$ cat config.mk
export PLATFORM = ihp-sg13g2
export DESIGN_NAME = bcd_unit_counter
export DESIGN_NICKNAME = d
export VERILOG_FILES = /design/src/rtl/bcd_unit_counter.sv
export SDC_FILE = /design/constraint.sdc
export NUM_CORES = 1
export LEC_CHECK = 0
export BUFFER_PORTS_ARGS = -buffer_cell sg13g2_buf_2
export CAP_MARGIN = 5
export CORE_MARGIN = 17
export CORE_UTILIZATION = 30
export DETAILED_ROUTE_END_ITERATION = 12
export HOLD_SLACK_MARGIN = 0.02
export SYNTH_ARGS = -nofsm -noshare
export SYNTH_HDL_FRONTEND = slang
export SYNTH_SLANG_ARGS = --single-unit
$ cat constraint.sdc
create_clock -name clock -period 1.48 [get_ports clock]
set_clock_uncertainty 0.1 [all_clocks]
set_input_delay 0.296 -clock clock [delete_from_list [all_inputs] [get_ports clock]]
set_output_delay 0.296 -clock clock [all_outputs]
set_load 0.02 [all_outputs]
$ cat src/rtl/bcd_unit_counter.sv
// Packed-BCD time/calendar unit counter with tick-enabled RUN mode and a SET mode driven by synchronised inc/dec keys.
// Optional blink output for SET mode is built when SET_BLINK_EN is defined (adds blink_tick/blank ports).
module bcd_unit_counter #(
  parameter int MODULO    = 60,
  parameter int DIGITS    = 2,
  parameter int MIN_VALUE = 0
) (
  input  logic                  clock,
  input  logic                  reset,
  input  logic                  tick_in,
  input  logic                  set,
  input  logic                  inc_key,
  input  logic                  dec_key,
  input  logic                  clear,
  output logic [4*DIGITS-1:0]   count_bcd,
  output logic                  carry,
  output logic                  setting
`ifdef SET_BLINK_EN
  ,
  input  logic                  blink_tick,
  output logic                  blank
`endif
);

  localparam int W = 4 * DIGITS;

  function automatic logic [W-1:0] to_bcd(input int value);
    logic [W-1:0] r;
    int           v;
    r = '0;
    v = value;
    for (int i = 0; i < DIGITS; i++) begin
      r[4*i +: 4] = 4'(v % 10);
      v = v / 10;
    end
    return r;
  endfunction

  function automatic int pow10(input int n);
    int r;
    r = 1;
    for (int i = 0; i < n; i++) r = r * 10;
    return r;
  endfunction

  localparam logic [W-1:0] MIN_BCD = to_bcd(MIN_VALUE);
  localparam logic [W-1:0] MAX_BCD = to_bcd(MIN_VALUE + MODULO - 1);

  if (MODULO < 1 || MIN_VALUE < 0 || (MIN_VALUE + MODULO - 1) >= pow10(DIGITS)) begin : g_param_check
    $error("bcd_unit_counter: MODULO/MIN_VALUE range does not fit in DIGITS BCD digits");
  end

  // Digit-serial ripple: each digit rolls 9->0 and passes the +1 upward.
  function automatic logic [W-1:0] bcd_inc(input logic [W-1:0] v);
    logic [W-1:0] r;
    logic         c;
    r = v;
    c = 1'b1;
    for (int i = 0; i < DIGITS; i++) begin
      if (c) begin
        if (r[4*i +: 4] == 4'd9) begin
          r[4*i +: 4] = 4'd0;
        end else begin
          r[4*i +: 4] = r[4*i +: 4] + 4'd1;
          c = 1'b0;
        end
      end
    end
    return r;
  endfunction

  function automatic logic [W-1:0] bcd_dec(input logic [W-1:0] v);
    logic [W-1:0] r;
    logic         b;
    r = v;
    b = 1'b1;
    for (int i = 0; i < DIGITS; i++) begin
      if (b) begin
        if (r[4*i +: 4] == 4'd0) begin
          r[4*i +: 4] = 4'd9;
        end else begin
          r[4*i +: 4] = r[4*i +: 4] - 4'd1;
          b = 1'b0;
        end
      end
    end
    return r;
  endfunction

  typedef enum logic {
    ST_RUN = 1'b0,
    ST_SET = 1'b1
  } state_t;

  state_t state_q, state_next;

  logic set_s1, set_s2;
  logic inc_s1, inc_s2, inc_d;
  logic dec_s1, dec_s2, dec_d;
  logic inc_ev, dec_ev;

  logic [W-1:0] count_q, count_next;
  logic         carry_q, carry_next;

  // The state register doubles as the third (edge) flop of the set chain.
  always_ff @(posedge clock or negedge reset) begin
    if (!reset) begin
      set_s1 <= 1'b0;
      set_s2 <= 1'b0;
      inc_s1 <= 1'b0;
      inc_s2 <= 1'b0;
      inc_d  <= 1'b0;
      dec_s1 <= 1'b0;
      dec_s2 <= 1'b0;
      dec_d  <= 1'b0;
    end else begin
      set_s1 <= set;
      set_s2 <= set_s1;
      inc_s1 <= inc_key;
      inc_s2 <= inc_s1;
      inc_d  <= inc_s2;
      dec_s1 <= dec_key;
      dec_s2 <= dec_s1;
      dec_d  <= dec_s2;
    end
  end

  assign inc_ev = inc_s2 & ~inc_d;
  assign dec_ev = dec_s2 & ~dec_d;

  always_ff @(posedge clock or negedge reset) begin
    if (!reset) state_q <= ST_RUN;
    else        state_q <= state_next;
  end

  always_comb begin
    state_next = state_q;
    if (set_s2) state_next = ST_SET;
    else        state_next = ST_RUN;
  end

  assign setting = (state_q == ST_SET);

  // Mode handling follows the current (old) state on the switching cycle.
  always_comb begin
    count_next = count_q;
    carry_next = 1'b0;
    if (clear) begin
      count_next = MIN_BCD;
    end else if (state_q == ST_RUN) begin
      if (tick_in) begin
        if (count_q == MAX_BCD) begin
          count_next = MIN_BCD;
          carry_next = 1'b1;
        end else begin
          count_next = bcd_inc(count_q);
        end
      end
    end else begin
      if (inc_ev && !dec_ev) begin
        count_next = (count_q == MAX_BCD) ? MIN_BCD : bcd_inc(count_q);
      end else if (dec_ev && !inc_ev) begin
        count_next = (count_q == MIN_BCD) ? MAX_BCD : bcd_dec(count_q);
      end
    end
  end

  always_ff @(posedge clock or negedge reset) begin
    if (!reset) begin
      count_q <= MIN_BCD;
      carry_q <= 1'b0;
    end else begin
      count_q <= count_next;
      carry_q <= carry_next;
    end
  end

  assign count_bcd = count_q;
  assign carry     = carry_q;

`ifdef SET_BLINK_EN
  logic blank_q, blank_next;

  // Blank only toggles while staying in SET; entering, leaving or a key press shows the digits.
  always_comb begin
    blank_next = blank_q;
    if (state_q != ST_SET || state_next != ST_SET) begin
      blank_next = 1'b0;
    end else if (inc_ev || dec_ev) begin
      blank_next = 1'b0;
    end else if (blink_tick) begin
      blank_next = ~blank_q;
    end
  end

  always_ff @(posedge clock or negedge reset) begin
    if (!reset) blank_q <= 1'b0;
    else        blank_q <= blank_next;
  end

  assign blank = blank_q;
`endif

endmodule

==> results.json, run 1 <==
{
  "outcome": "finished clean",
  "layout_min_cycle_time_ns": 1.35,
  "timing.final.setup_violations": 0,
  "maxSlewHeadroom_pct": 91.9,
  "crit_path_arrival_time_ns": 1.31,
  "worst_path_required_time_ns": 1.44,
  "grt_use_total_pct": 4.00,
  "grt_setup_unrepaired": "false",
  "clock_sinks": 18,
  "yosys_register_bits": 18,
  "yosys-mux-area-fraction_pct": 2.80,
  "drt_first_iter_violations": 99,
  "cts-root-to-sink-buffers": 2,
  "via_per_inst": 6.61,
  "dpl_cell_area_um2": 2230,
  "synth_xor_area_share_pct": 2.89,
  "setup_total_negative_slack_ns": 0,
  "synthesis.yosys.warnings": 1,
  "post_drt_wl_per_cell_um": 23.0,
  "floorplan.initialDensity_pct": 31.2,
  "syn-num-nets": 135,
  "syn_area_per_cell_um2": 15.7,
  "dieWidth_um": 116,
  "synth_top_area_cell": "sg13g2_dfrbpq_1",
  "worst_path_max_fanout": 6,
  "htree_levels": 2,
  "nWellTaps": 0,
  "fill_cells": 422,
  "critical-path-slowest-cell": "sg13g2_nand2b_1",
  "power_uw": 1370,
  "finish.net_count": 171,
  "layout_worst_path_cycle_share_pct": 91.2,
  "synth_compound_area_share_pct": 18.8,
  "total_leakage_power_uw": 0.265,
  "antenna_violations_before_repair": 0,
  "power_density_nw_per_um2": 594,
  "insertion_delay_ns": 0.18,
  "place.gp.congestion": 0.473,
  "synth-simple-area-share_pct": 26.2,
  "grt_start_max_net_pins": 9,
  "wl_mm": 3.77,
  "die_height_um": 116,
  "post_synth_most_frequent_cells": "sg13g2_dfrbpq_1 (18), sg13g2_o21ai_1 (13), sg13g2_a21oi_1 (10)",
  "yosysMostFrequentCell": "sg13g2_dfrbpq_1",
  "synth_top_flop_cell": "sg13g2_dfrbpq_1",
  "post-route-drc-count": 0,
  "hold_violations": 0,
  "row_count": 21,
  "num_vias": 1084,
  "cts_inserted_buffers": 5,
  "flow.area_growth_from_synthesis_pct": 15.2,
  "worst-slew-pin-transition_ns": 0.203,
  "worstHoldPathType": "reg -> reg",
  "drt_pre_antenna_iters": 4,
  "drv_fanout": 0,
  "share_of_synthesized_area_occupied_by_flip_flops_and_latches_pct": 43.9,
  "worstSetupPathType": "reg -> reg",
  "diodes": 0,
  "clk_pin_slew_worst_paths_ns": 0.04,
  "worst_setup_path_end_kind": "flop",
  "critical_path.max_stage_delay_ns": 0.19,
  "post_cts_repair_setup_buffers": 0,
  "post_cts_hold_buffer_count": 0,
  "dp_hpwl_mm": 2.96,
  "combinational_family_with_the_most_area_after_synthesis": "simple AND/OR/NAND/NOR gates",
  "grt_pass1_vias": 1036,
  "synth.cell_area_um2": 2010,
  "drive_gt1_share_pct": 16.5,
  "core_area_um2": 6440,
  "global_route_wire_length_before_repair_mm": 6.24,
  "globalRoute.totalOverflow": 0,
  "worst_ir_drop_vdd_v": 0.00241,
  "max_clock_freq_mhz": 741,
  "detail-route-antenna-nets": 0,
  "io_buffers": 16,
  "path_cells": "nand2b_1, o21ai_1, buf_1, mux2_1, or3_1, a21oi_1",
  "design_area_um2": 2320,
  "post-synth-top-area-fraction_pct": 43.9,
  "die_area_um2": 13400,
  "synth_cell_types": 30,
  "clk_tree_root_cell": "sg13g2_buf_4",
  "synth_cells": 128,
  "report.final.slew_viol_count": 0,
  "yosys-top-cells-area": "sg13g2_dfrbpq_1 (44%), sg13g2_o21ai_1 (5.9%), sg13g2_a21oi_1 (4.5%), sg13g2_a221oi_1 (3.6%), sg13g2_a21o_1 (3.2%)",
  "io-pin-count": 17,
  "timing.critical_path.from_type": "flop",
  "cts_tree": "built",
  "timing.max_cap.violations": 0
}
==> what timing repair did <==
| item | in CTS | in global routing |
|---|---|---|
| hold endpoints to repair | 0 | 0 |
| setup endpoints to repair | 0 | 2 |
| resized for setup | 0 | 1 |
==> per-layer routing <==
layer	wire length [um]	track usage [%]	vias to the layer above
Metal1	-	-	551
Metal2	2130	11.0	497
Metal3	1520	5.72	34
Metal4	121	0	2
Metal5	3	0	-
==> final timing paths <==
check | from | to | slack, ns | cells after the start
min | set_s2 | setting | 0.09 | 0
min reg2reg | set_s2 | setting | 0.09 | 0
max in group asynchronous | reset | count_bcd[0] | 0.77 | 2
min in group asynchronous | reset | carry | 0.25 | 1
max | inc_d | count_bcd[1] | 0.13 | 6
max reg2reg | inc_d | count_bcd[1] | 0.13 | 6
==> worst max-delay path, delay by kind of cell (launching register included) <==
family / cells / cell delay, ns
flops: 1 / 0.18
simple gates: 2 / 0.32
buf+inv: 1 / 0.18
compound gates: 2 / 0.26
mux: 1 / 0.19
==> registers in the layout, summed over array words and instances (netlist names) <==
name,cells
count_bcd,8
carry,1
dec_d,1
dec_s1,1
dec_s2,1
inc_d,1
inc_s1,1
inc_s2,1
set_s1,1
set_s2,1
setting,1
==> logic make-up (layout without fill, tap and decap cells) <==
family	count (synthesis)	in the layout
xor+xnor	4	4
compound gates	36	36
simple gates	53	53
mux	3	3
flops	18	18
buf+inv	14	50
==> final cells by class <==
class | instances | area [um2] | share of cell area [%]
multi-input combinational | 96 | 1020 | 44.0
clock inverter | 2 | 10.9 | 0.470
clock buffer | 5 | 72.6 | 3.13
timing repair buffer | 37 | 299 | 12.9
inverter | 6 | 32.7 | 1.41
sequential | 18 | 882 | 38.1
==> where the power goes <==
group          switching (uW)  internal [uW]
Combinational             197            172
Clock                     111            128
Sequential               43.7            723
==> through the flow <==
| stage | instances | util [%] | setup slack, ns | hold slack, ns |
|---|---|---|---|---|
| 4_1_cts | 164 | 35.9 | 0.105 | 0.0950 |
| 3_5_place_dp | 157 | 34.6 | 0.118 | 0.0842 |
| 3_3_place_gp | 157 | 34.6 | 0.128 | 0.0842 |
| 6_report | 164 | 36.0 | 0.131 | 0.0934 |
| 2_1_floorplan | 128 | - | 0.0978 | 0.0836 |
| 5_1_grt | 164 | 36.0 | 0.0222 | 0.0860 |
==> placed cells by master, fill, tap and decap left out, drive strengths merged <==
cell type	synthesis	routed
a21o	5	5
a21oi	10	10
a221oi	5	5
a22oi	3	3
and2	2	2
and4	2	2
buf	8	42
dfrbpq	18	18
inv	6	8
mux2	3	3
nand2	4	4
nand2b	6	6
nand3	4	4
nand3b	4	4
nand4	1	1
nor2	7	7
nor2b	8	8
nor3	5	5
nor4	4	4
o21ai	13	13
or2	3	3
or3	2	2
or4	1	1
xnor2	4	4
No activity file was read; power rests on OpenSTA's default activity.
==> run 2, diff against run 1 <==
Settings changed: PLACE_DENSITY set to 0.46.
==> run 2 against run 1 <==
- combinational power fell by 2%
- worst setup slack improved by 0.012 ns
- sequential cell count did not move
- highest routed layer is now Metal4
- critical path depth fell by 1
- maximum frequency rose by 0.90%
- critical path type unchanged
- largest cell class unchanged
- count of clock-buffer cells in the layout did not move
- utilization fell by 0.28 points
==> results.json, run 2 (synthesis results as in run 1) <==
{
  "clk_pin_slew_worst_paths_ns": 0.05,
  "grt_pass1_vias": 1043,
  "layout_min_cycle_time_ns": 1.34,
  "floorplan.initialDensity_pct": 31.2,
  "antenna_violations_before_repair": 0,
  "total_leakage_power_uw": 0.267,
  "post_cts_resized": 0,
  "layout_worst_path_cycle_share_pct": 90.4,
  "place.gp.congestion": 0.466,
  "dieWidth_um": 116,
  "core_area_um2": 6440,
  "worstHoldStart": "set_s2",
  "dp_hpwl_mm": 3.06,
  "outcome": "finished clean",
  "power_density_nw_per_um2": 602,
  "hold_violations": 0,
  "worstSetupPathType": "reg -> reg",
  "insertion_delay_ns": 0.19,
  "grt_setup_unrepaired": "false",
  "post_cts_hold_buffer_count": 0,
  "timing.reg2reg.setup_slack_ns": 0.14,
  "worst_ir_drop_vdd_v": 0.00948,
  "reg2reg_to": "count_bcd[6]",
  "crit-reg2reg-launch": "count_bcd[1]",
  "post-route-drc-count": 0,
  "timing.max_cap.violations": 0,
  "r2r.worst_path.cells": 5,
  "max_clock_freq_mhz": 748,
  "detail-route-antenna-nets": 0,
  "mostFrequentLayoutCells": "sg13g2_buf_2 (19), sg13g2_dfrbpq_1 (18), sg13g2_buf_1 (15)",
  "setup_total_negative_slack_ns": 0,
  "nWellTaps": 0,
  "global_route_wire_length_before_repair_mm": 6.51,
  "timing.final.setup_violations": 0,
  "row_count": 21,
  "io_buffers": 16,
  "post_drt_wl_per_cell_um": 24.9,
  "htree_levels": 2,
  "worst_setup_path_end_kind": "flop",
  "num_vias": 1030,
  "grt_use_total_pct": 4.34,
  "die_height_um": 116,
  "crit_path_arrival_time_ns": 1.31,
  "grt_start_max_net_pins": 9,
  "worstHoldPathType": "reg -> reg",
  "clk_tree_root_cell": "sg13g2_buf_4",
  "finalCoreUtilization_pct": 35.7,
  "worst_path_required_time_ns": 1.45,
  "post_cts_repair_setup_buffers": 0,
  "io-pin-count": 17,
  "critical_path.endpoint": "count_bcd[6]",
  "flow.area_growth_from_synthesis_pct": 14.3,
  "clock_sinks": 18,
  "globalRoute.totalOverflow": 0,
  "worst-slew-pin-transition_ns": 0.232,
  "wl_mm": 4.01,
  "cts_tree": "built",
  "maxSlewHeadroom_pct": 90.7,
  "diodes": 0,
  "die_area_um2": 13400,
  "worst_path_max_fanout": 8,
  "cts-root-to-sink-buffers": 2,
  "timing.critical_path.from_type": "flop",
  "layout.cells.most_common": "sg13g2_buf_2",
  "report.final.slew_viol_count": 0,
  "via_per_inst": 6.40,
  "drt_first_iter_violations": 108,
  "finish.net_count": 168,
  "worst_setup_path_startpoint": "count_bcd[1]",
  "drt_pre_antenna_iters": 4,
  "hold_ws_ns": 0.0883,
  "cts_inserted_buffers": 5,
  "drv_fanout": 0,
  "drive_gt1_share_pct": 18.0,
  "largest_register_ffs": 8
}
## run 2: changes by cell type in the layout (fill, tap and decap cells not counted)
cell | before | now
sg13g2_buf_1 | 20 | 15
sg13g2_buf_2 | 17 | 19
## run 2: layout make-up
type / instances / area [um2]
clock buffers: 5 / 72.6
multi-input cells: 96 / 1020
clock inverters: 2 / 10.9
inverters: 6 / 32.7
flip-flops and latches: 18 / 882
repair buffers: 34 / 281
fillers: 426 / 4140
## run 2: where the power goes
part,switching [uW],internal [uW]
Sequential,48.6,723
Clock,121,128
Combinational,192,170
## run 2: how the worst min path moves through the flow
stage               endpoint  slack (ns)  cells after the start
floorplan             dec_s2        0.08                      0
global placement      dec_s2        0.08                      0
detailed placement    set_s2        0.08                      0
CTS                  setting        0.09                      0
global route          set_s1        0.08                      1
finish               setting        0.09                      0
## run 2: layer usage
metal   wire (um)  global-route usage, %
Metal5          0                      0
Metal2       2100                   10.7
Metal3       1830                   6.92
Metal4         87                  0.211
## run 2: metrics by stage
stage | instances | power (uW) | area, um2 | setup slack (ns)
floorplan | 128 | 1040 | 2010 | 0.0978
CTS | 161 | 1390 | 2300 | 0.143
detailed placement | 154 | 1140 | 2210 | 0.144
global route | 161 | 1460 | 2300 | 0.0266
finish | 161 | 1380 | 2300 | 0.143
global placement | 154 | 1140 | 2210 | 0.148
## run 2: worst max-delay path: stages, from the launching register on
cell and delay [ns]:
sg13g2_dfrbpq_1 0.25, sg13g2_nor4_2 0.22, sg13g2_nand3_1 0.13, sg13g2_a221oi_1 0.17, sg13g2_buf_1 0.16, sg13g2_mux2_2 0.20
==> run 3, diff against run 2 <==
Settings changed: MAX_ROUTING_LAYER set to Metal4.
==> run 3 against run 2 <==
- sequential power about the same
- die area unchanged
- count of clock-buffer cells in the layout unchanged
- routed wire length down 0.35%
- sequential share of layout area unchanged
- sequential cell count unchanged
- non-clock buffer count unchanged
- clock power about the same
- worst setup slack about the same
- global-route usage up 1.7 points
- critical path type unchanged
- largest power group unchanged
==> results.json, run 3 (synthesis results as in run 1) <==
{
  "outcome": "finished clean",
  "worstHoldStart": "set_s2",
  "worst_ir_drop_vdd_v": 0.00926,
  "worst-slew-pin-transition_ns": 0.227,
  "layout_worst_path_cycle_share_pct": 90.4,
  "flow.area_growth_from_synthesis_pct": 14.3,
  "io-pin-count": 17,
  "die_height_um": 116,
  "clock_sinks": 18,
  "share_seq_of_total_power_pct": 55.9,
  "multi_input_area_um2": 1020,
  "layout_min_cycle_time_ns": 1.34,
  "power.clock.fraction_pct": 18.0,
  "core_area_um2": 6440,
  "total_leakage_power_uw": 0.267,
  "setup_total_negative_slack_ns": 0,
  "worst_path_required_time_ns": 1.45,
  "insertion_delay_ns": 0.19,
  "post-route-drc-count": 0,
  "maxSlewHeadroom_pct": 91.0,
  "net-switching-power_uw": 358,
  "dp_hpwl_mm": 3.06,
  "cts_tree": "built",
  "report.final.slew_viol_count": 0,
  "place_inst": 154,
  "crit-reg2reg-launch": "count_bcd[1]",
  "worst_path_max_fanout": 8,
  "fill_cells": 426,
  "timing.reg2reg.setup_slack_ns": 0.14,
  "worstHoldPathType": "reg -> reg",
  "worstSetupPathType": "reg -> reg",
  "floorplan.initialDensity_pct": 31.2,
  "final_cell_count_no_fill": 161,
  "mostFrequentLayoutCells": "sg13g2_buf_2 (19), sg13g2_dfrbpq_1 (18), sg13g2_buf_1 (15)",
  "timing.critical_path.from_type": "flop",
  "timing.final.setup_violations": 0,
  "grt_start_max_net_pins": 9,
  "clk_pin_slew_worst_paths_ns": 0.05,
  "clk_tree_root_cell": "sg13g2_buf_4",
  "r2r.worst_path.cells": 5,
  "drt_first_iter_violations": 92,
  "register_area_um2": 882,
  "htree_levels": 2,
  "dieWidth_um": 116,
  "dpl_cell_area_um2": 2210,
  "drive_gt1_share_pct": 18.0,
  "worst_setup_path_end_kind": "flop",
  "diodes": 0,
  "cts_inserted_buffers": 5,
  "row_count": 21,
  "power_density_nw_per_um2": 600,
  "antenna_violations_before_repair": 0,
  "grt_use_total_pct": 6.07,
  "drt_pre_antenna_iters": 4,
  "globalRoute.totalOverflow": 0,
  "nWellTaps": 0,
  "reg2reg_to": "count_bcd[6]",
  "hold_violations": 0,
  "whs_endpoint": "setting",
  "place.gp.congestion": 0.573,
  "p_int_uw": 1020,
  "p_comb_share_pct": 26.1,
  "largest_register_ffs": 8,
  "post_cts_repair_setup_buffers": 0,
  "power_uw": 1380,
  "finish.net_count": 168,
  "via_per_inst": 6.34,
  "post_cts_hold_buffer_count": 0,
  "wl_mm": 4.00,
  "num_vias": 1020,
  "crit_path_arrival_time_ns": 1.31,
  "drv_fanout": 0,
  "die_area_um2": 13400,
  "timing.max_cap.violations": 0,
  "global_route_wire_length_before_repair_mm": 6.52,
  "max_clock_freq_mhz": 748,
  "power_switching_share_pct": 25.9,
  "io_buffers": 16,
  "post_drt_wl_per_cell_um": 24.8,
  "design_area_um2": 2300,
  "layout.cells.most_common": "sg13g2_buf_2",
  "cts-root-to-sink-buffers": 2,
  "post_cts_resized": 0,
  "detail-route-antenna-nets": 0,
  "min_path_cells": 0,
  "grt_pass1_vias": 1052,
  "grt_setup_unrepaired": "false"
}
run 3: cell counts in the layout (fill, tap and decap cells not counted):
Identical to the previous run, type by type.
run 3: worst max-delay path by stage:
stage	depth (start not counted)	start	slack, ns	end
CTS	5	count_bcd[1]	0.14	count_bcd[6]
detailed placement	6	clear	0.14	count_bcd[6]
global placement	6	clear	0.15	count_bcd[6]
global route	6	count_bcd[1]	0.03	count_bcd[4]
finish	5	count_bcd[1]	0.14	count_bcd[6]
floorplan	5	count_bcd[2]	0.1	count_bcd[6]
run 3: power groups by stage:
| stage | clock [uW] | sequential [uW] | combinational [uW] |
|---|---|---|---|
| global placement | 0 | 778 | 365 |
| detailed placement | 0 | 778 | 360 |
| CTS | 259 | 770 | 365 |
| global route | 279 | 778 | 402 |
| finish | 248 | 771 | 360 |
| floorplan | 0 | 787 | 250 |
run 3: critical path, cell delays in order, from the launching register on:
cell and delay (ns):
sg13g2_dfrbpq_1 0.25, sg13g2_nor4_2 0.22, sg13g2_nand3_1 0.13, sg13g2_a221oi_1 0.17
sg13g2_buf_1 0.16, sg13g2_mux2_2 0.20
run 3: layer usage:
| metal | global-route usage [%] | up-vias | wire (um) |
|---|---|---|---|
| Metal3 | 6.92 | 30 | 1810 |
| Metal2 | 10.8 | 452 | 1970 |
| Metal1 | - | 538 | - |
| Metal5 | - | - | 0 |
| Metal4 | 0.211 | 0 | 213 |
run 3: layout make-up:
class	instances	share of cell area, %
inverter	6	1.42
clock inverter	2	0.474
clock buffer	5	3.16
sequential	18	38.4
multi-input combinational	96	44.3
timing repair buffer	34	12.2
run 3: metrics by stage:
stage	worst slack (ns)	util, %	hold slack [ns]
3_3_place_gp	0.148	34.4	0.0841
5_1_grt	0.0266	35.7	0.0793
4_1_cts	0.143	35.7	0.0898
6_report	0.143	35.7	0.0875
2_1_floorplan	0.0978	-	0.0836
3_5_place_dp	0.144	34.4	0.0842
